[config.mk]
export PLATFORM = ihp-sg13g2
export DESIGN_NAME = draw_sequencer
export DESIGN_NICKNAME = d
export VERILOG_FILES = /design/src/rtl/draw_sequencer.sv
export SDC_FILE = /design/constraint.sdc
export NUM_CORES = 1
export LEC_CHECK = 0
export BUFFER_PORTS_ARGS = -buffer_cell sg13g2_buf_2
export CELL_PAD_IN_SITES_DETAIL_PLACEMENT = 1
export CELL_PAD_IN_SITES_GLOBAL_PLACEMENT = 1
export CORE_MARGIN = 24
export CORE_UTILIZATION = 37
export DETAILED_ROUTE_END_ITERATION = 12
export GPL_ROUTABILITY_DRIVEN = 0
export PLACE_DENSITY_LB_ADDON = 0.08
export SLEW_MARGIN = 40
export SYNTH_ARGS = -nofsm -noshare
export SYNTH_HDL_FRONTEND = slang
export SYNTH_SLANG_ARGS = --single-unit
[constraint.sdc]
create_clock -name clk -period 3.2 [get_ports clk]
set_clock_uncertainty 0.2 [all_clocks]
set_input_delay 0.48 -clock clk [delete_from_list [all_inputs] [get_ports clk]]
set_output_delay 0.48 -clock clk [all_outputs]
set_load 0.02 [all_outputs]
[src/rtl/draw_sequencer.sv]
// draw_sequencer: command-driven pixel engine for a 160x120, 3-bit-colour framebuffer.
// Accepts one CLEAR / FILL / LINE / NOP command at a time and emits one registered
// (x, y, color, plot) pixel per clock, followed by a one-cycle done pulse.
module draw_sequencer #(
  parameter int XRES = 160,
  parameter int YRES = 120
) (
  input  logic       clk,
  input  logic       reset,
  input  logic       cmd_valid,
  output logic       cmd_ready,
  input  logic [1:0] cmd_op,
  input  logic [7:0] cmd_x0,
  input  logic [6:0] cmd_y0,
  input  logic [7:0] cmd_x1,
  input  logic [6:0] cmd_y1,
  input  logic [2:0] cmd_color,
  output logic [7:0] x,
  output logic [6:0] y,
  output logic [2:0] color,
  output logic       plot,
  output logic       busy,
  output logic       done
);

  localparam logic [7:0] X_MAX = 8'(XRES - 1);
  localparam logic [6:0] Y_MAX = 7'(YRES - 1);

  typedef enum logic [1:0] {S_IDLE, S_SCAN, S_LINE, S_FIN} state_t;

  state_t state_q, state_d;

  logic [7:0]        x_d;
  logic [6:0]        y_d;
  logic [2:0]        color_d;
  logic              plot_d, busy_d, done_d;

  // Walking cursor, line end point and Bresenham terms.
  logic [7:0]        cx_q, cx_d, ex_q, ex_d;
  logic [6:0]        cy_q, cy_d, ey_q, ey_d;
  logic signed [10:0] dx_q, dx_d, dy_q, dy_d, err_q, err_d;
  logic              sx_neg_q, sx_neg_d, sy_neg_q, sy_neg_d;
  logic              fill_q, fill_d;
  logic [2:0]        lcolor_q, lcolor_d;

  // Setup terms derived from the raw command, and the per-step decisions.
  logic [7:0]        x0c, x1c;
  logic [6:0]        y0c, y1c;
  logic signed [10:0] xdiff, ydiff, dx_init, dy_init, e2;
  logic              step_x, step_y;

  assign cmd_ready = (state_q == S_IDLE);

  // Clamp the line operands and derive the Bresenham setup and step decisions.
  always_comb begin
    x0c     = (cmd_x0 > X_MAX) ? X_MAX : cmd_x0;
    x1c     = (cmd_x1 > X_MAX) ? X_MAX : cmd_x1;
    y0c     = (cmd_y0 > Y_MAX) ? Y_MAX : cmd_y0;
    y1c     = (cmd_y1 > Y_MAX) ? Y_MAX : cmd_y1;
    xdiff   = $signed({3'b000, x1c}) - $signed({3'b000, x0c});
    ydiff   = $signed({4'b0000, y1c}) - $signed({4'b0000, y0c});
    dx_init = xdiff[10] ? -xdiff : xdiff;
    dy_init = ydiff[10] ? ydiff : -ydiff;
    e2      = err_q <<< 1;
    step_x  = (e2 >= dy_q);
    step_y  = (e2 <= dx_q);
  end

  // Next-state and next-output logic for the command FSM.
  always_comb begin
    // NOTE: every variable gets a default here so no path leaves one unassigned,
    // which would otherwise infer a latch.
    state_d  = state_q;
    x_d      = x;
    y_d      = y;
    color_d  = color;
    plot_d   = 1'b0;
    busy_d   = busy;
    done_d   = 1'b0;
    cx_d     = cx_q;
    cy_d     = cy_q;
    ex_d     = ex_q;
    ey_d     = ey_q;
    dx_d     = dx_q;
    dy_d     = dy_q;
    err_d    = err_q;
    sx_neg_d = sx_neg_q;
    sy_neg_d = sy_neg_q;
    fill_d   = fill_q;
    lcolor_d = lcolor_q;

    unique case (state_q)
      S_IDLE: begin
        if (cmd_valid) begin
          busy_d   = 1'b1;
          fill_d   = (cmd_op == 2'd1);
          lcolor_d = cmd_color;
          ex_d     = x1c;
          ey_d     = y1c;
          dx_d     = dx_init;
          dy_d     = dy_init;
          err_d    = dx_init + dy_init;
          sx_neg_d = !(x0c < x1c);
          sy_neg_d = !(y0c < y1c);
          unique case (cmd_op)
            2'd0, 2'd1: begin
              cx_d    = 8'd0;
              cy_d    = 7'd0;
              state_d = S_SCAN;
            end
            2'd2: begin
              cx_d    = x0c;
              cy_d    = y0c;
              state_d = S_LINE;
            end
            default: state_d = S_FIN;
          endcase
        end
      end

      S_SCAN: begin
        x_d     = cx_q;
        y_d     = cy_q;
        color_d = fill_q ? cy_q[2:0] : 3'd0;
        plot_d  = 1'b1;
        if (cx_q == X_MAX) begin
          cx_d = 8'd0;
          if (cy_q == Y_MAX) state_d = S_FIN;
          else               cy_d    = cy_q + 7'd1;
        end else begin
          cx_d = cx_q + 8'd1;
        end
      end

      S_LINE: begin
        x_d     = cx_q;
        y_d     = cy_q;
        color_d = lcolor_q;
        plot_d  = 1'b1;
        if (cx_q == ex_q && cy_q == ey_q) begin
          state_d = S_FIN;
        end else begin
          err_d = err_q + (step_x ? dy_q : 11'sd0) + (step_y ? dx_q : 11'sd0);
          if (step_x) cx_d = sx_neg_q ? cx_q - 8'd1 : cx_q + 8'd1;
          if (step_y) cy_d = sy_neg_q ? cy_q - 7'd1 : cy_q + 7'd1;
        end
      end

      S_FIN: begin
        done_d  = 1'b1;
        busy_d  = 1'b0;
        state_d = S_IDLE;
      end

      default: state_d = S_IDLE;
    endcase
  end

  // State, datapath and output registers; reset aborts any command in flight.
  always_ff @(posedge clk or posedge reset) begin
    if (reset) begin
      state_q  <= S_IDLE;
      x        <= 8'd0;
      y        <= 7'd0;
      color    <= 3'd0;
      plot     <= 1'b0;
      busy     <= 1'b0;
      done     <= 1'b0;
      cx_q     <= 8'd0;
      cy_q     <= 7'd0;
      ex_q     <= 8'd0;
      ey_q     <= 7'd0;
      dx_q     <= 11'sd0;
      dy_q     <= 11'sd0;
      err_q    <= 11'sd0;
      sx_neg_q <= 1'b0;
      sy_neg_q <= 1'b0;
      fill_q   <= 1'b0;
      lcolor_q <= 3'd0;
    end else begin
      // NOTE: non-blocking assignments so every register samples the pre-edge
      // values, independent of statement order.
      state_q  <= state_d;
      x        <= x_d;
      y        <= y_d;
      color    <= color_d;
      plot     <= plot_d;
      busy     <= busy_d;
      done     <= done_d;
      cx_q     <= cx_d;
      cy_q     <= cy_d;
      ex_q     <= ex_d;
      ey_q     <= ey_d;
      dx_q     <= dx_d;
      dy_q     <= dy_d;
      err_q    <= err_d;
      sx_neg_q <= sx_neg_d;
      sy_neg_q <= sy_neg_d;
      fill_q   <= fill_d;
      lcolor_q <= lcolor_d;
    end
  end

endmodule

[ihp-sg13g2_excerpts/config.mk]
# Excerpt of ihp-sg13g2/config.mk
# The design's config.mk overrides what is set with ?=.
export DONT_USE_CELLS += \
sg13g2_lgcp_1 \
sg13g2_sighold \
sg13g2_slgcp_1 \
sg13g2_dfrbp_2
export IO_PLACER_V ?= Metal2
export IO_PLACER_H ?= Metal3
export CORE_MARGIN ?= 17.5
export PLACE_DENSITY ?= 0.65
export MIN_ROUTING_LAYER    ?= Metal2
export MAX_ROUTING_LAYER    ?= Metal5
[ihp-sg13g2_excerpts/tech.lef]
# Excerpt of ihp-sg13g2/lef/sg13g2_tech.lef
LAYER Metal1
  TYPE ROUTING ;
  DIRECTION HORIZONTAL ;
  PITCH 0.42 ;
  WIDTH 0.16 ;
END Metal1
LAYER Metal2
  TYPE ROUTING ;
  DIRECTION VERTICAL ;
  PITCH 0.48 ;
  WIDTH 0.20 ;
END Metal2
LAYER Metal3
  TYPE ROUTING ;
  DIRECTION HORIZONTAL ;
  PITCH 0.42 ;
  WIDTH 0.20 ;
END Metal3
LAYER Metal4
  TYPE ROUTING ;
  DIRECTION VERTICAL ;
  PITCH 0.48 ;
  WIDTH 0.20 ;
END Metal4
LAYER Metal5
  TYPE ROUTING ;
  DIRECTION HORIZONTAL ;
  PITCH 0.42 ;
  WIDTH 0.20 ;
END Metal5
# Excerpt of ihp-sg13g2/lef/sg13g2_stdcell.lef
SITE CoreSite
  CLASS CORE ;
  SIZE 0.48 BY 3.78 ;
END CoreSite
[ihp-sg13g2_excerpts/setRC.tcl]
# Excerpt of ihp-sg13g2/setRC.tcl
# Resistance in kohm and capacitance in pF, per um of wire. Final timing uses extracted values instead.
set_layer_rc -layer Metal2 -resistance 2.53519E-03 -capacitance 1.69121E-04
set_layer_rc -layer Metal3 -resistance 1.54329E-03 -capacitance 1.82832E-04
set_layer_rc -layer Metal4 -resistance 6.31424E-04 -capacitance 1.66454E-04
set_layer_rc -layer Metal5 -resistance 6.84051E-04 -capacitance 8.57431E-05
set_wire_rc -signal -resistance 2.07259E-03 -capacitance 1.73072E-04
set_wire_rc -clock -resistance 2.48603E-03 -capacitance 1.44812E-04
[ihp-sg13g2_excerpts/cells.lib]
/* Excerpt of the cell library that the flow read, with its values unchanged. Cells: for some kinds
   of gate, the type with the most instances after synthesis (run 1). Some cells of the worst setup
   path after layout (run 1) are included. Some of that path's arcs have their delay table, in full.
   Everything else is left out. */
/* ihp-sg13g2/lib/sg13g2_stdcell_typ_1p20V_25C.lib */
library (sg13g2_stdcell_typ_1p20V_25C) {
  delay_model : table_lookup;
  capacitive_load_unit (1,pf);
  leakage_power_unit : "1pW";
  time_unit : "1ns";
  voltage_unit : "1V";
  nom_temperature : 25;
  nom_voltage : 1.2;
  operating_conditions (sg13g2_stdcell_typ_1p20V_25C) {
    process : 1;
    temperature : 25;
    voltage : 1.2;
  }
  lu_table_template (TIMING_DELAY_7x7ds1) {
    variable_1 : input_net_transition;
    variable_2 : total_output_net_capacitance;
  }
  cell (sg13g2_a21oi_1) {
    area : 9.072;
    pin (Y) {
      direction : "output";
      function : "!((A1*A2)+B1)";
      max_capacitance : 0.3;
      timing () {
        related_pin : "A2";
        timing_sense : negative_unate;
        timing_type : combinational;
        cell_rise (TIMING_DELAY_7x7ds1) {
          index_1 ("0.0186, 0.0966, 0.174, 0.3294, 0.6408, 1.263, 2.5074");
          index_2 ("0.001, 0.0234, 0.039, 0.0648, 0.108, 0.18, 0.3");
          values ( \
            "0.0549455, 0.186451, 0.276798, 0.42621, 0.675843, 1.09195, 1.7847", \
            "0.0831245, 0.219637, 0.310125, 0.459486, 0.709508, 1.12567, 1.81979", \
            "0.100136, 0.247476, 0.338835, 0.488364, 0.738427, 1.15533, 1.84734", \
            "0.12236, 0.296557, 0.393826, 0.546295, 0.796906, 1.21322, 1.90683", \
            "0.149599, 0.375366, 0.487611, 0.654506, 0.914106, 1.33362, 2.02739", \
            "0.180584, 0.486707, 0.627909, 0.826543, 1.11728, 1.56075, 2.26428", \
            "0.221985, 0.635455, 0.826465, 1.08257, 1.43728, 1.94731, 2.70578" \
          );
        }
      }
    }
    pin (A1) {
      direction : "input";
      capacitance : 0.00301392;
    }
    pin (A2) {
      direction : "input";
      capacitance : 0.00304949;
    }
    pin (B1) {
      direction : "input";
      capacitance : 0.00287829;
    }
  }
  cell (sg13g2_buf_1) {
    area : 7.2576;
    cell_leakage_power : 110.317;
    pin (X) {
      direction : "output";
      function : "A";
      max_capacitance : 0.3;
    }
    pin (A) {
      direction : "input";
      capacitance : 0.00226339;
    }
  }
  cell (sg13g2_dfrbpq_1) {
    area : 48.9888;
    cell_leakage_power : 510.516;
    pin (Q) {
      direction : "output";
      function : "IQ";
      max_capacitance : 0.3;
    }
    pin (CLK) {
      direction : "input";
      capacitance : 0.00276968;
    }
    pin (D) {
      direction : "input";
      capacitance : 0.00141962;
    }
    pin (RESET_B) {
      direction : "input";
      capacitance : 0.00508666;
    }
    ff (IQ,IQN) {
      clear : "RESET_B'";
      clocked_on : "CLK";
      next_state : "D";
    }
  }
  cell (sg13g2_nand2_1) {
    area : 7.2576;
    cell_leakage_power : 81.2456;
    pin (Y) {
      direction : "output";
      function : "!(A*B)";
      max_capacitance : 0.3;
    }
    pin (A) {
      direction : "input";
      capacitance : 0.00288593;
    }
    pin (B) {
      direction : "input";
      capacitance : 0.00297812;
    }
  }
  cell (sg13g2_nor2_1) {
    area : 7.2576;
    cell_leakage_power : 82.9235;
    pin (Y) {
      direction : "output";
      function : "!(A+B)";
      max_capacitance : 0.3;
    }
    pin (A) {
      direction : "input";
      capacitance : 0.00304068;
    }
    pin (B) {
      direction : "input";
      capacitance : 0.00291906;
    }
  }
  cell (sg13g2_o21ai_1) {
    area : 9.072;
    cell_leakage_power : 126.64;
    pin (Y) {
      direction : "output";
      function : "!((A1+A2)*B1)";
      max_capacitance : 0.3;
      timing () {
        related_pin : "A1";
        timing_sense : negative_unate;
        timing_type : combinational;
        cell_fall (TIMING_DELAY_7x7ds1) {
          index_1 ("0.0186, 0.0966, 0.174, 0.3294, 0.6408, 1.263, 2.5074");
          index_2 ("0.001, 0.0234, 0.039, 0.0648, 0.108, 0.18, 0.3");
          values ( \
            "0.0463427, 0.141384, 0.206096, 0.312835, 0.491527, 0.788969, 1.28459", \
            "0.0732122, 0.176555, 0.241735, 0.348663, 0.527427, 0.824863, 1.32033", \
            "0.089886, 0.206298, 0.274053, 0.382101, 0.560917, 0.858647, 1.35448", \
            "0.11147, 0.254549, 0.329951, 0.444608, 0.626838, 0.925009, 1.42063", \
            "0.137592, 0.328458, 0.419869, 0.550991, 0.749079, 1.05726, 1.55546", \
            "0.166737, 0.433131, 0.552685, 0.716619, 0.949946, 1.29328, 1.81636", \
            "0.199399, 0.565233, 0.732938, 0.954609, 1.25187, 1.66783, 2.264" \
          );
        }
      }
    }
    pin (A1) {
      direction : "input";
      capacitance : 0.00337155;
    }
    pin (A2) {
      direction : "input";
      capacitance : 0.0033406;
    }
    pin (B1) {
      direction : "input";
      capacitance : 0.00320963;
    }
  }
}
* Word level (Yosys, flattened, before mapping) *
Index checks and enable logic that the tools add are counted.

word-level totals
  register bits after elaboration = 92
  bits in latches = 0
  RAM bits = 0
  bits in read-only memories = 0
  output and inout bits = 22
  logic and storage cells = 110
  memories = 0

cells by class
  add/sub/neg operators = 11
  multiply operators = 0
  div/mod/pow operators = 0
  order comparisons = 8
  eq/ne operators = 18
  shift-type cells = 0
  muxes and demuxes = 38
  bitwise logic cells = 0
  reduce and logical (&&, ||, !) cells = 17

operators with widths
  cell                   count
  $mux W11               6
  $mux W7                8
  $mux W8                7
  $add A11 B11 Y11       3
  $pmux W8 S3            1
  $pmux W11 S2           1
  $pmux W7 S3            1
  $gt A8 B8 Y1 const B   2
  $ne A2 B2 Y1 const B   8
  $pmux W8 S2            1
  $gt A7 B7 Y1 const B   2
  $pmux W7 S2            1
  $ge A11 B11 Y1         1
  $le A11 B11 Y1         1
  $neg A8 Y11            1
  $neg A9 Y11            1
  $sub A8 B8 Y9          1
  $add A8 B1 Y8 const B  1
  $eq A8 B8 Y1           1
  $eq A8 B8 Y1 const B   1
  $lt A8 B8 Y1           1
  $mux W2                4
  $pmux W2 S4            1
  $sub A7 B7 Y8          1
  25 further kinds       36

* Depth between registers and ports, before layout *
Gate-level depths: netlist (run 1).

  depth after elaboration = 8
  mapped depth = 21
  depth with buffers taken out = 15

* Least setup slack after synthesis (run 1) *
Ideal clock, no wire load.

  kind = input port to flip-flop
  from = input cmd_y1[3]
  to = register err_q[6]
  library setup time = 0.139 ns
  data arrival time = 2.674 ns
  slack = 0.187 ns
  cell stages on the path = 20
  path through = buf_8 -> and4_1 -> buf_8 -> nor2_2 -> a21o_1 -> buf_4 -> a221oi_1 -> nand4_1 -> nand4_1 -> buf_4 -> mux2_1 -> xor2_1 -> nand4_1 -> and4_1 -> a22oi_1 -> buf_8 -> nand2_2 -> a21oi_2 -> xnor2_1 -> a221oi_1

on the way
  word-level cells in the longest chain between the ends = 8

ends and longest elaborated chain
  what                  RTL line  text
  from (decl)           16        input logic [6:0] cmd_y1,
  $gt A7 B7 Y1          59        y1c = (cmd_y1 > Y_MAX) ? Y_MAX : cmd_y1;
  $mux W7 (*)           59
  $sub A7 B7 Y8 (*)     61        ydiff = $signed({4'b0000, y1c}) - $signed({4'b0000, y0c});
  $neg A8 Y11           63        dy_init = ydiff[10] ? ydiff : -ydiff;
  $mux W11 (*)          63
  $add A11 B11 Y11 (*)  102       err_d = dx_init + dy_init;
  $mux W11 (*)          94        if (cmd_valid) begin
  $pmux W11 S2 (*)      92        unique case (state_q)
  to (signal assigned)  196       err_q <= err_d;
  to (decl)             41        logic signed [10:0] dx_q, dx_d, dy_q, dy_d, err_q, err_d;

Mark *: on every way between the ends. The rest lies on a longest branch, timed or not. The select of a mux whose other input is x is not followed.
A chain may end at the register's enable or synchronous reset.

* Worst setup path in the final report (run 1) *
  from = register err_q[3]
  to = register err_q[9]

on the way
  word-level cells in the longest chain between the ends = 6
  elaborated cells on any way between the ends = 8
  those cells by class = add/sub: 2; order compare: 2; mux: 4

ends and longest elaborated chain
  what                  RTL line  text
  $ge A11 B11 Y1        65        step_x = (e2 >= dy_q);
  $mux W11              143       err_d = err_q + (step_x ? dy_q : 11'sd0) + (step_y ? dx_q : 11'sd0);
  $add A11 B11 Y11      143
  $add A11 B11 Y11 (*)  143
  $mux W11 (*)          140       if (cx_q == ex_q && cy_q == ey_q) begin
  $pmux W11 S2 (*)      92

Marked as above.

* Use of the excerpt's cells after synthesis (run 1) *
cells by type
  cell type         count  total area (um2)
  o21ai_1           128    1161.2
  nand2_1           126    914.5
  nor2_1            98     711.2
  dfrbpq_1          85     4164.0
  buf_1             73     529.8
  a21oi_1           70     635.0
  other types (30)  606    6938.9
  all cells         1186   15054.8

* Cell delays on the worst setup path of the routed design (run 1) *
Loads are pin plus wire capacitance. Wire resistance can move a delay away from a plain table lookup.

launch
  kind = flip-flop to flip-flop
  clock arrival at the launching flip-flop = 0.2968 ns

arc by arc
  cell type  timing arc  edge in and out  input wire delay (ns)  slew at the input (ns)  fanout  load (pF)  cell delay (ns)
  dfrbpq_1   CLK->Q      rise->rise       0.0000                 0.0286                  7       0.0311     0.2475
  buf_1      A->X        rise->rise       0.0003                 0.1315                  5       0.0230     0.1577
  nand2_1    A->Y        rise->fall       0.0001                 0.1011                  1       0.0041     0.0693
  a221oi_1   A2->Y       fall->rise       0.0000                 0.0491                  2       0.0109     0.2185
  buf_1      A->X        rise->rise       0.0001                 0.1978                  6       0.0287     0.1903
  nor4_1     C->Y        rise->fall       0.0003                 0.1237                  1       0.0035     0.0736
  nor3_1     A->Y        fall->rise       0.0000                 0.0602                  2       0.0162     0.2257
  xnor2_1    B->Y        rise->fall       0.0002                 0.2332                  2       0.0084     0.1352
  nor2_1     B->Y        fall->rise       0.0001                 0.0811                  5       0.0304     0.2364
  nor3_1     A->Y        rise->fall       0.0009                 0.2617                  2       0.0106     0.1349
  a21oi_1    A2->Y       fall->rise       0.0002                 0.0898                  1       0.0041     0.0995
  nand3_1    C->Y        rise->fall       0.0000                 0.0708                  2       0.0116     0.1403
  a221oi_1   A2->Y       fall->rise       0.0002                 0.1218                  1       0.0053     0.1942
  o21ai_1    A1->Y       rise->fall       0.0001                 0.1350                  2       0.0132     0.1412
  o21ai_1    A1->Y       fall->rise       0.0002                 0.1026                  1       0.0092     0.1560
  o21ai_1    A1->Y       rise->fall       0.0002                 0.1288                  1       0.0079     0.1134
  a22oi_1    B2->Y       fall->rise       0.0001                 0.0732                  1       0.0023     0.0764

end of the path
  data arrival time = 2.9099 ns
  required time = 3.1716 ns
  slack = 0.2616 ns

==> results of run 1 <==
==> critical path: cells and delay by family (launching register included) <==
kind	cells	cell delay (ps)
AOI/OAI and AO/OA	7	1000
xor gates and xnor gates	1	140
buffers and inverters	2	350
DFF	1	250
and+or+nand+nor	6	880
==> area by class of cell <==
type                            instances  area share
Timing Repair Buffer                  229       0.111
Inverter                               58      0.0192
Clock inverter                         11     0.00362
Clock buffer                           17      0.0454
Multi-Input combinational cell        924       0.569
Sequential cell                        85       0.252
==> sequential cells by signal, summed over array words and instances (netlist names), 2 cells and up <==
| register | flops |
|---|---|
| y | 7 |
| ex_q | 8 |
| state_q | 2 |
| dx_q | 8 |
| dy_q | 8 |
| color | 3 |
| ey_q | 7 |
| err_q | 10 |
| x | 8 |
| cx_q | 8 |
| cy_q | 7 |
| lcolor_q | 3 |
==> where the power goes <==
group,internal (mW),switching (mW)
Combinational,1.53,2.15
Sequential,2.11,0.313
Clock,0.758,0.349
==> per-layer routing <==
metal / share of wire / GRT usage / up-vias
Metal3: 0.49 / 0.145 / 71
Metal4: 0.011 / 0.000209 / 0
Metal2: 0.50 / 0.189 / 4045
Metal1: - / - / 4441
Metal5: 0 / 0 / -
==> layout by cell type (no fill, tap or decap), drive strengths merged, types with 9 or more instances in the layout <==
master / count
buf: 246
nand2: 132
o21ai: 128
nor2: 100
dfrbpq: 85
a21oi: 73
inv: 69
nand3: 56
xnor2: 47
nand2b: 43
nor3: 39
a221oi: 38
a22oi: 30
xor2: 29
and2: 28
mux2: 28
nor2b: 27
nand4: 26
a21o: 21
or2: 16
nor4: 15
and3: 13
nand3b: 11
and4: 10
or3: 9
==> logic make-up after synthesis <==
group	synth area share
AO/OA/AOI/OAI	0.198
XOR/XNOR	0.0733
multiplexers	0.0413
flip-flops	0.277
buffers and inverters	0.0991
AND/OR/NAND/NOR	0.312
==> through the flow <==
step                       util  power (mW)  TNS, ps  setup slack [ps]
after detailed placement  0.394        6.03     -279             -78.8
final                     0.417        7.21        0               262
after floorplan               -        5.01        0               187
after global placement    0.394        5.98     -103             -43.3
after global routing      0.417        7.77    -31.2             -27.4
after CTS                 0.414        7.17        0               125
==> worst min-delay path by stage <==
| stage | start | cells after the start | end |
|---|---|---|---|
| floorplan | dy_q[5] | 2 | dy_q[5] |
| global placement | x[1] | 2 | x[1] |
| global route | ey_q[1] | 2 | ey_q[1] |
| CTS | x[3] | 2 | x[3] |
| finish | x[3] | 2 | x[3] |
| detailed placement | x[3] | 2 | x[3] |
==> what timing repair did <==
action                     in CTS  in global routing
setup endpoints to repair       0                  6
setup buffers                   0                 11
resized for setup               0                  2
==> reports/metrics.csv, run 1 <==
metric,value,unit
status,finished with violations,
failing checks,max-fanout violations,
HPWL Detailed,32100,µm
cts bufs inserted,17,
fin. max-slew vios,0,
Achievable Freq,340,MHz
n_diodes,0,
largest net degree at the start of global routing,17,
critical path class,reg2reg,
Die Wd,250,µm
max-fanout violation count,1,
WL Metal4,406,µm
# clock sinks,85,
routed vias/inst,6.46,
fill cell count,3014,
Post-Layout Cell Count,1324,
worst r2r dst,err_q[9],
most instantiated cells after synthesis,"o21ai_1 (128), nand2_1 (126), nor2_1 (98)",
design area,16500,µm²
"Clk pin slew, worst setup/hold paths",30,ps
synth top area cells,"dfrbpq_1 (28%), o21ai_1 (7.7%), nand2_1 (6.1%)",
pwr/cell area,436,nW/µm²
Routed wire per std cell,29.1,µm
Die ar.,62400,µm²
register area share after synthesis,0.277,
crit path max fanout,7,
Placed Area,15600,µm²
total wire length,38500,µm
most frequent CP cell,o21ai_1,
crit path to,err_q[9],
Crit. End Element,register,
initial DRC count,422,
H-Tree Depth,4,
synth unique cells,36,
"Clk Latency, worst-skew pair",300,ps
Pleak,1390,nW
Synth Net Count,1224,
YS warnings,1,
dominant cell type by area after synthesis,dfrbpq_1,
most common cell in the netlist,o21ai_1,
minimum hold slack,84.2,ps
worst reg2reg setup slack,260,ps
Reg2Reg Depth,16,
beginning of the critical path,err_q[3],
area share of the largest cell type after synthesis,0.277,
final net count,1353,
worst r2r src,err_q[3],
initial antenna violation count,0,
crit path max-delay cell type,dfrbpq_1,
Metal3 wire len,18800,µm
"Data required, critical path",3170,ps
GRT Resource Usage Total,0.0828,
Reg area,4160,µm²
Worst slew margin,0.844,
Most used DFF post-synth,dfrbpq_1,
worst-margin pin slew,392,ps
Final period util,0.918,
Final Hold Fails,0,
Rows,52,
DRT Pass-1 Iters,4,
Syn Area/Cell,12.7,µm²
crit path DAT,2910,ps
Setup-failing EPs final,0,
Final min period,2940,ps
drt drc,0,
IO Port Bufs,59,
cts hold-fix bufs,0,
post-synthesis register bit count,85,
vias in the first global route,9181,
fraction of layout cells with a size suffix above 1,0.0808,
P&R area growth vs syn,9.73,%
Worst setup SP type,register,
CTS tree,done,
multi-input logic area,9400,µm²
max cap viols,0,
CORE AREA,39600,µm²
hold crit path type,reg2reg,
dpl cells,1286,
Metal2 wire length,19300,µm
VDD IR max,9140,µV
DRT antenna net count,0,
IO Count,60,
clk buf depth,2,
crit-path cells,buf_1 -> nand2_1 -> a221oi_1 -> buf_1 -> nor4_1 -> nor3_1 -> xnor2_1 -> nor2_1 -> nor3_1 -> a21oi_1 -> nand3_1 -> a221oi_1 -> o21ai_1 -> o21ai_1 -> o21ai_1 -> a22oi_1,
Tap Count,0,
Vias,8557,
Root Driver,buf_8,
effective utilization at floorplan,0.380,
final global-route overflow total,0,
height of the die,250,µm
global-route wire length before repair,61000,µm
Post-Syn Area,15100,µm²
Synth Instances,1186,
CP peak stage delay,250,ps
Power figures use the tool's default switching activity.
==> run 2, diff against run 1 <==
==> constraint.sdc (replaced) <==
create_clock -name clk -period 3.2 [get_ports clk]
set_clock_uncertainty 0.2 [all_clocks]
set_input_delay 0 -clock clk [delete_from_list [all_inputs] [get_ports clk]]
set_output_delay 0 -clock clk [all_outputs]
set_load 0.02 [all_outputs]
==> run 2 against run 1 <==
  * The flow still finishes with violations (max-fanout violations)
  * Sequential share of layout area shrank 0.48 points
  * Maximum frequency shrank 1.2%
  * Highest routed layer unchanged
  * Sequential power is essentially flat
  * First-iteration DRC count grew 1.7%
  * Largest power group unchanged
  * Setup slack lost 36 ps
  * Via count is essentially flat
  * Global-route usage is essentially flat
  * Critical path depth grew 1
  * Routed wire length shrank 0.16%
  * Cell area grew 2.0%
  * Die area is the same
==> reports/metrics.csv, run 2 (same netlist as run 1, synthesis figures left out) <==
metric,value,unit
drt drc,0,
IO Port Bufs,59,
worst reg2reg setup slack,230,ps
worst-margin pin slew,414,ps
crit path max fanout,8,
pwr/cell area,424,nW/µm²
max-fanout violation count,1,
Comb power frac,0.503,
Metal3 wire len,19200,µm
global-route wire length before repair,60900,µm
DRT antenna net count,0,
"Clk pin slew, worst setup/hold paths",30,ps
Die ar.,62400,µm²
switching power,2.80,mW
Final Hold Fails,0,
Rows,52,
power share of the sequential group,0.340,
"Most flops, register",err_q,
initial antenna violation count,0,
most frequent CP cell,a221oi_1,
n_diodes,0,
sw frac,0.391,
crit-path cells,nand2b_1 -> nand4_1 -> a221oi_1 -> o21ai_1 -> buf_2 -> nand3b_1 -> a221oi_1 -> nand4_1 -> nand3_1 -> o21ai_1 -> buf_2 -> buf_1 -> a221oi_1 -> and4_1 -> xor2_1 -> a221oi_1 -> nor3_1,
Placed Area,15200,µm²
Worst setup SP type,register,
Hold Path End,cy_q[3],
Pleak,1390,nW
design area,16800,µm²
hold crit path type,in2reg,
Final period util,0.929,
DRT Pass-1 Iters,4,
Crit. End Element,register,
"commonest cells after routing, fill and taps aside","o21ai_1 (128), nand2_1 (126), buf_1 (113)",
initial DRC count,429,
failing checks,max-fanout violations,
clk buf depth,2,
"Clk Latency, worst-skew pair",300,ps
worst r2r src,err_q[0],
fin. max-slew vios,0,
CP peak stage delay,260,ps
P&R area growth vs syn,11.9,%
# clock sinks,85,
hold path cells,5,
Root Driver,buf_8,
CTS tree,done,
Vias,8562,
VDD IR max,12400,µV
Worst slew margin,0.835,
CORE AREA,39600,µm²
max cap viols,0,
largest net degree at the start of global routing,17,
routed vias/inst,6.49,
WL Metal4,514,µm
cts bufs inserted,17,
fraction of layout cells with a size suffix above 1,0.0788,
GRT Resource Usage Total,0.0829,
status,finished with violations,
final global-route overflow total,0,
total wire length,38500,µm
Achievable Freq,336,MHz
Tap Count,0,
critical path class,reg2reg,
Reg2Reg Depth,17,
HP Start,cmd_y0[3],
Metal2 wire length,18800,µm
Die Wd,250,µm
"most common cell after layout, fill and taps aside",o21ai_1,
crit path DAT,2930,ps
"Data required, critical path",3160,ps
crit path max-delay cell type,a221oi_1,
effective utilization at floorplan,0.380,
vias in the first global route,9197,
final net count,1348,
height of the die,250,µm
H-Tree Depth,4,
Internal Pwr Total,4.35,mW
HPWL Detailed,31200,µm
IO Count,60,
Routed wire per std cell,29.2,µm
worst r2r dst,err_q[7],
total power,7.15,mW
max reg flops,10,
Clock power frac,0.157,
Setup-failing EPs final,0,
Final min period,2970,ps
## run 2: cell count changes in the layout (fill, tap and decap cells not counted), sizes merged
cell         previous run  this run
dlygate4sd3             0        44
buf                   246       197
## run 2: cell type report
class	instances	area [µm²]
Inverter	58	318
Clock inverter	11	59.9
Timing Repair Buffer	224	2150
Sequential cell	85	4170
Clock buffer	17	749
Multi-Input combinational cell	924	9410
Fill cell	2928	22800
## run 2: power groups by stage
stage	Sequential (mW)	Clock [mW]	Combinational, mW
5_1_grt	2.49	1.19	4.01
2_1_floorplan	2.30	0	2.70
3_3_place_gp	2.45	0	3.41
6_report	2.43	1.12	3.60
4_1_cts	2.44	1.14	3.54
3_5_place_dp	2.45	0	3.45
## run 2: critical path, delay by kind of cell, from the launching register on
family,cells,cell delay (ps)
AO/OA/AOI/OAI,6,980
AND/OR/NAND/NOR,7,960
buffers and inverters,3,340
flip-flops,1,220
XOR/XNOR,1,120
## run 2: worst max-delay path by stage
stage | start | to | slack [ps] | cells after the start
2_1_floorplan | err_q[0] | err_q[7] | 630 | 19
3_3_place_gp | cmd_x0[6] | err_q[7] | 90 | 16
3_5_place_dp | dy_q[4] | err_q[7] | -10 | 16
4_1_cts | cmd_x0[6] | err_q[9] | 30 | 17
5_1_grt | err_q[0] | err_q[7] | -60 | 17
6_report | err_q[0] | err_q[7] | 230 | 17
## run 2: layer usage
metal / vias up / part of all wire / GRT usage
Metal2: 4022 / 0.49 / 0.186
Metal1: 4432 / - / -
Metal3: 108 / 0.50 / 0.148
Metal5: - / 0 / 0
Metal4: 0 / 0.013 / 0
## run 2: timing repair
| item | 4_1_cts | 5_1_grt |
|---|---|---|
| hold endpoints to repair | 40 | 0 |
| setup buffers | 2 | 14 |
| hold buffers | 44 | 0 |
| gates resized for setup | 0 | 7 |
| cloned | 0 | 0 |
| endpoints found under the setup margin | 1 | 5 |
| pin swaps | 1 | 10 |
## run 2: per-stage QoR
stage	util	cells	hold WS, ps	TNS, ps	setup WS [ps]
2_1_floorplan	-	1186	-91.1	0	632
3_3_place_gp	0.383	1231	-7.47	0	85.5
3_5_place_dp	0.383	1231	-7.26	-12.1	-12.1
4_1_cts	0.422	1305	15.8	0	26.6
5_1_grt	0.425	1319	36.8	-68.2	-57.6
6_report	0.425	1319	31.6	0	226
==> run 3, diff against run 2 <==
--- a/config.mk
+++ b/config.mk
@@ -6,12 +6,11 @@
 export NUM_CORES = 1
 export LEC_CHECK = 0
 export BUFFER_PORTS_ARGS = -buffer_cell sg13g2_buf_2
-export CELL_PAD_IN_SITES_DETAIL_PLACEMENT = 1
-export CELL_PAD_IN_SITES_GLOBAL_PLACEMENT = 1
 export CORE_MARGIN = 24
 export CORE_UTILIZATION = 37
 export DETAILED_ROUTE_END_ITERATION = 12
 export GPL_ROUTABILITY_DRIVEN = 0
+export GPL_TIMING_DRIVEN = 0
 export PLACE_DENSITY_LB_ADDON = 0.08
 export SLEW_MARGIN = 40
 export SYNTH_ARGS = -nofsm -noshare
==> run 3 against run 2 <==
  * The run still ends with max-fanout violations unresolved
  * Cell area is 7.0% higher
  * Routed wire length rose by 1.7%
  * Critical path depth is 6 higher
  * Via count is 3.3% higher
  * Die area stayed put
  * Hold slack got worse by 1.7 ps
  * Sequential share of layout area down 1.6 points
  * Combinational power is 16% higher
  * Global-route usage is 0.094 points higher
  * Clock power barely moved
  * Cell count is 6.8% higher
  * Critical endpoint unchanged
==> reports/metrics.csv, run 3 (same netlist as run 1, synthesis figures left out) <==
metric,value,unit
status,finished with violations,
failing checks,max-fanout violations,
Post-Layout Cell Count,1409,
setup_tns,0,ps
Routed wire per std cell,27.8,µm
worst-margin pin slew,439,ps
max-fanout violation count,1,
final global-route overflow total,0,
Die Wd,250,µm
max reg flops,10,
global-route wire length before repair,60500,µm
Place WS,-272,ps
CORE AREA,39600,µm²
CTS tree,done,
"Clk Latency, worst-skew pair",310,ps
critical path class,reg2reg,
drt drc,0,
Metal3 wire len,19400,µm
n_diodes,0,
largest net degree at the start of global routing,17,
"Most flops, register",err_q,
vias in the first global route,8993,
H-Tree Depth,4,
Placed Area,15900,µm²
Setup-failing EPs final,0,
crit path DAT,2990,ps
WL Metal4,874,µm
IO Port Bufs,44,
fill cell count,2543,
Crit. End Element,register,
final core occ,0.455,
# clock sinks,85,
dpl cells,1290,
Worst slew margin,0.825,
HPWL Detailed,31500,µm
routed vias/inst,6.28,
Achievable Freq,330,MHz
Final WS setup,166,ps
height of the die,250,µm
pwr/cell area,421,nW/µm²
RSZ-0062 raised after global routing,yes,
fraction of layout cells with a size suffix above 1,0.114,
total power,7.59,mW
cts bufs inserted,17,
Final min period,3030,ps
max cap viols,0,
initial DRC count,595,
Tap Count,0,
P&R area growth vs syn,19.8,%
Final Hold Fails,0,
clk buf depth,2,
design area,18000,µm²
Metal2 wire length,18800,µm
effective utilization at floorplan,0.380,
hold crit path type,in2reg,
Final period util,0.948,
final net count,1438,
fin. max-slew vios,0,
"commonest cells after routing, fill and taps aside","buf_1 (153), o21ai_1 (128), nand2_1 (123)",
Worst setup SP type,register,
Rows,52,
DRT Pass-1 Iters,5,
"Data required, critical path",3160,ps
"most common cell after layout, fill and taps aside",buf_1,
GRT Resource Usage Total,0.0838,
Pleak,1440,nW
total wire length,39100,µm
DRT antenna net count,0,
IO Count,60,
minimum hold slack,29.9,ps
initial antenna violation count,0,
Max Used Layer,Metal5,
VDD IR max,18400,µV
crit path max fanout,8,
Root Driver,buf_8,
"Clk pin slew, worst setup/hold paths",30,ps
Die ar.,62400,µm²
Vias,8843,
==> run 3: cell count changes in the layout (fill, tap and decap cells not counted), sizes merged <==
| cell | change |
|---|---|
| buf | +87 |
| dlygate4sd3 | +3 |
==> run 3: final timing paths <==
check,cells past startpoint,from,slack (ps),end
max,23,err_q[1],170,err_q[7]
min,5,cmd_x1[3],30,ex_q[3]
max reg2reg,23,err_q[1],170,err_q[7]
min reg2reg,2,y[1],90,y[1]
max in group asynchronous,7,reset,1870,x[6]
min in group asynchronous,4,reset,300,cx_q[1]
==> run 3: per-layer routing <==
layer	up-vias	global-route usage
Metal4	4	0.00251
Metal2	4069	0.189
Metal1	4611	-
Metal3	159	0.148
Metal5	-	0
==> run 3: layout make-up <==
class | count | area, µm² | area share
multi-input combinational | 924 | 9460 | 0.524
sequential | 85 | 4160 | 0.231
timing repair buffer | 195 | 2060 | 0.114
buffer | 119 | 1210 | 0.0673
clock buffer | 17 | 749 | 0.0416
inverter | 58 | 325 | 0.0180
clock inverter | 11 | 59.9 | 0.00332
==> run 3: power breakdown <==
| group | internal, mW | total (mW) | switching (mW) |
|---|---|---|---|
| Sequential | 2.11 | 2.29 | 0.182 |
| Combinational | 1.81 | 4.19 | 2.38 |
| Clock | 0.759 | 1.12 | 0.355 |
| Total | 4.68 | 7.59 | 2.91 |
==> run 3: critical path, cell delays in order (launching register included) <==
cell	delay [ps]
dfrbpq_1	180
buf_2	80
buf_8	70
nand2b_1	60
nand4_1	140
a221oi_1	220
a221oi_1	110
buf_2	110
buf_2	80
buf_4	90
o21ai_1	160
buf_1	110
nor3_1	40
nor4_2	160
or2_1	120
o21ai_1	50
buf_2	110
buf_1	80
a221oi_1	160
a21oi_2	60
and4_1	120
xor2_1	150
a221oi_1	120
nor3_1	110
==> run 3: what timing repair did <==
| action | in CTS | in global routing |
|---|---|---|
| hold buffers | 45 | 2 |
| resized for setup | 11 | 37 |
| setup endpoints to repair | 4 | 5 |
| hold endpoints to repair | 46 | 2 |
| pin swaps | 4 | 30 |
| setup buffers | 7 | 37 |
| cloned | 0 | 0 |
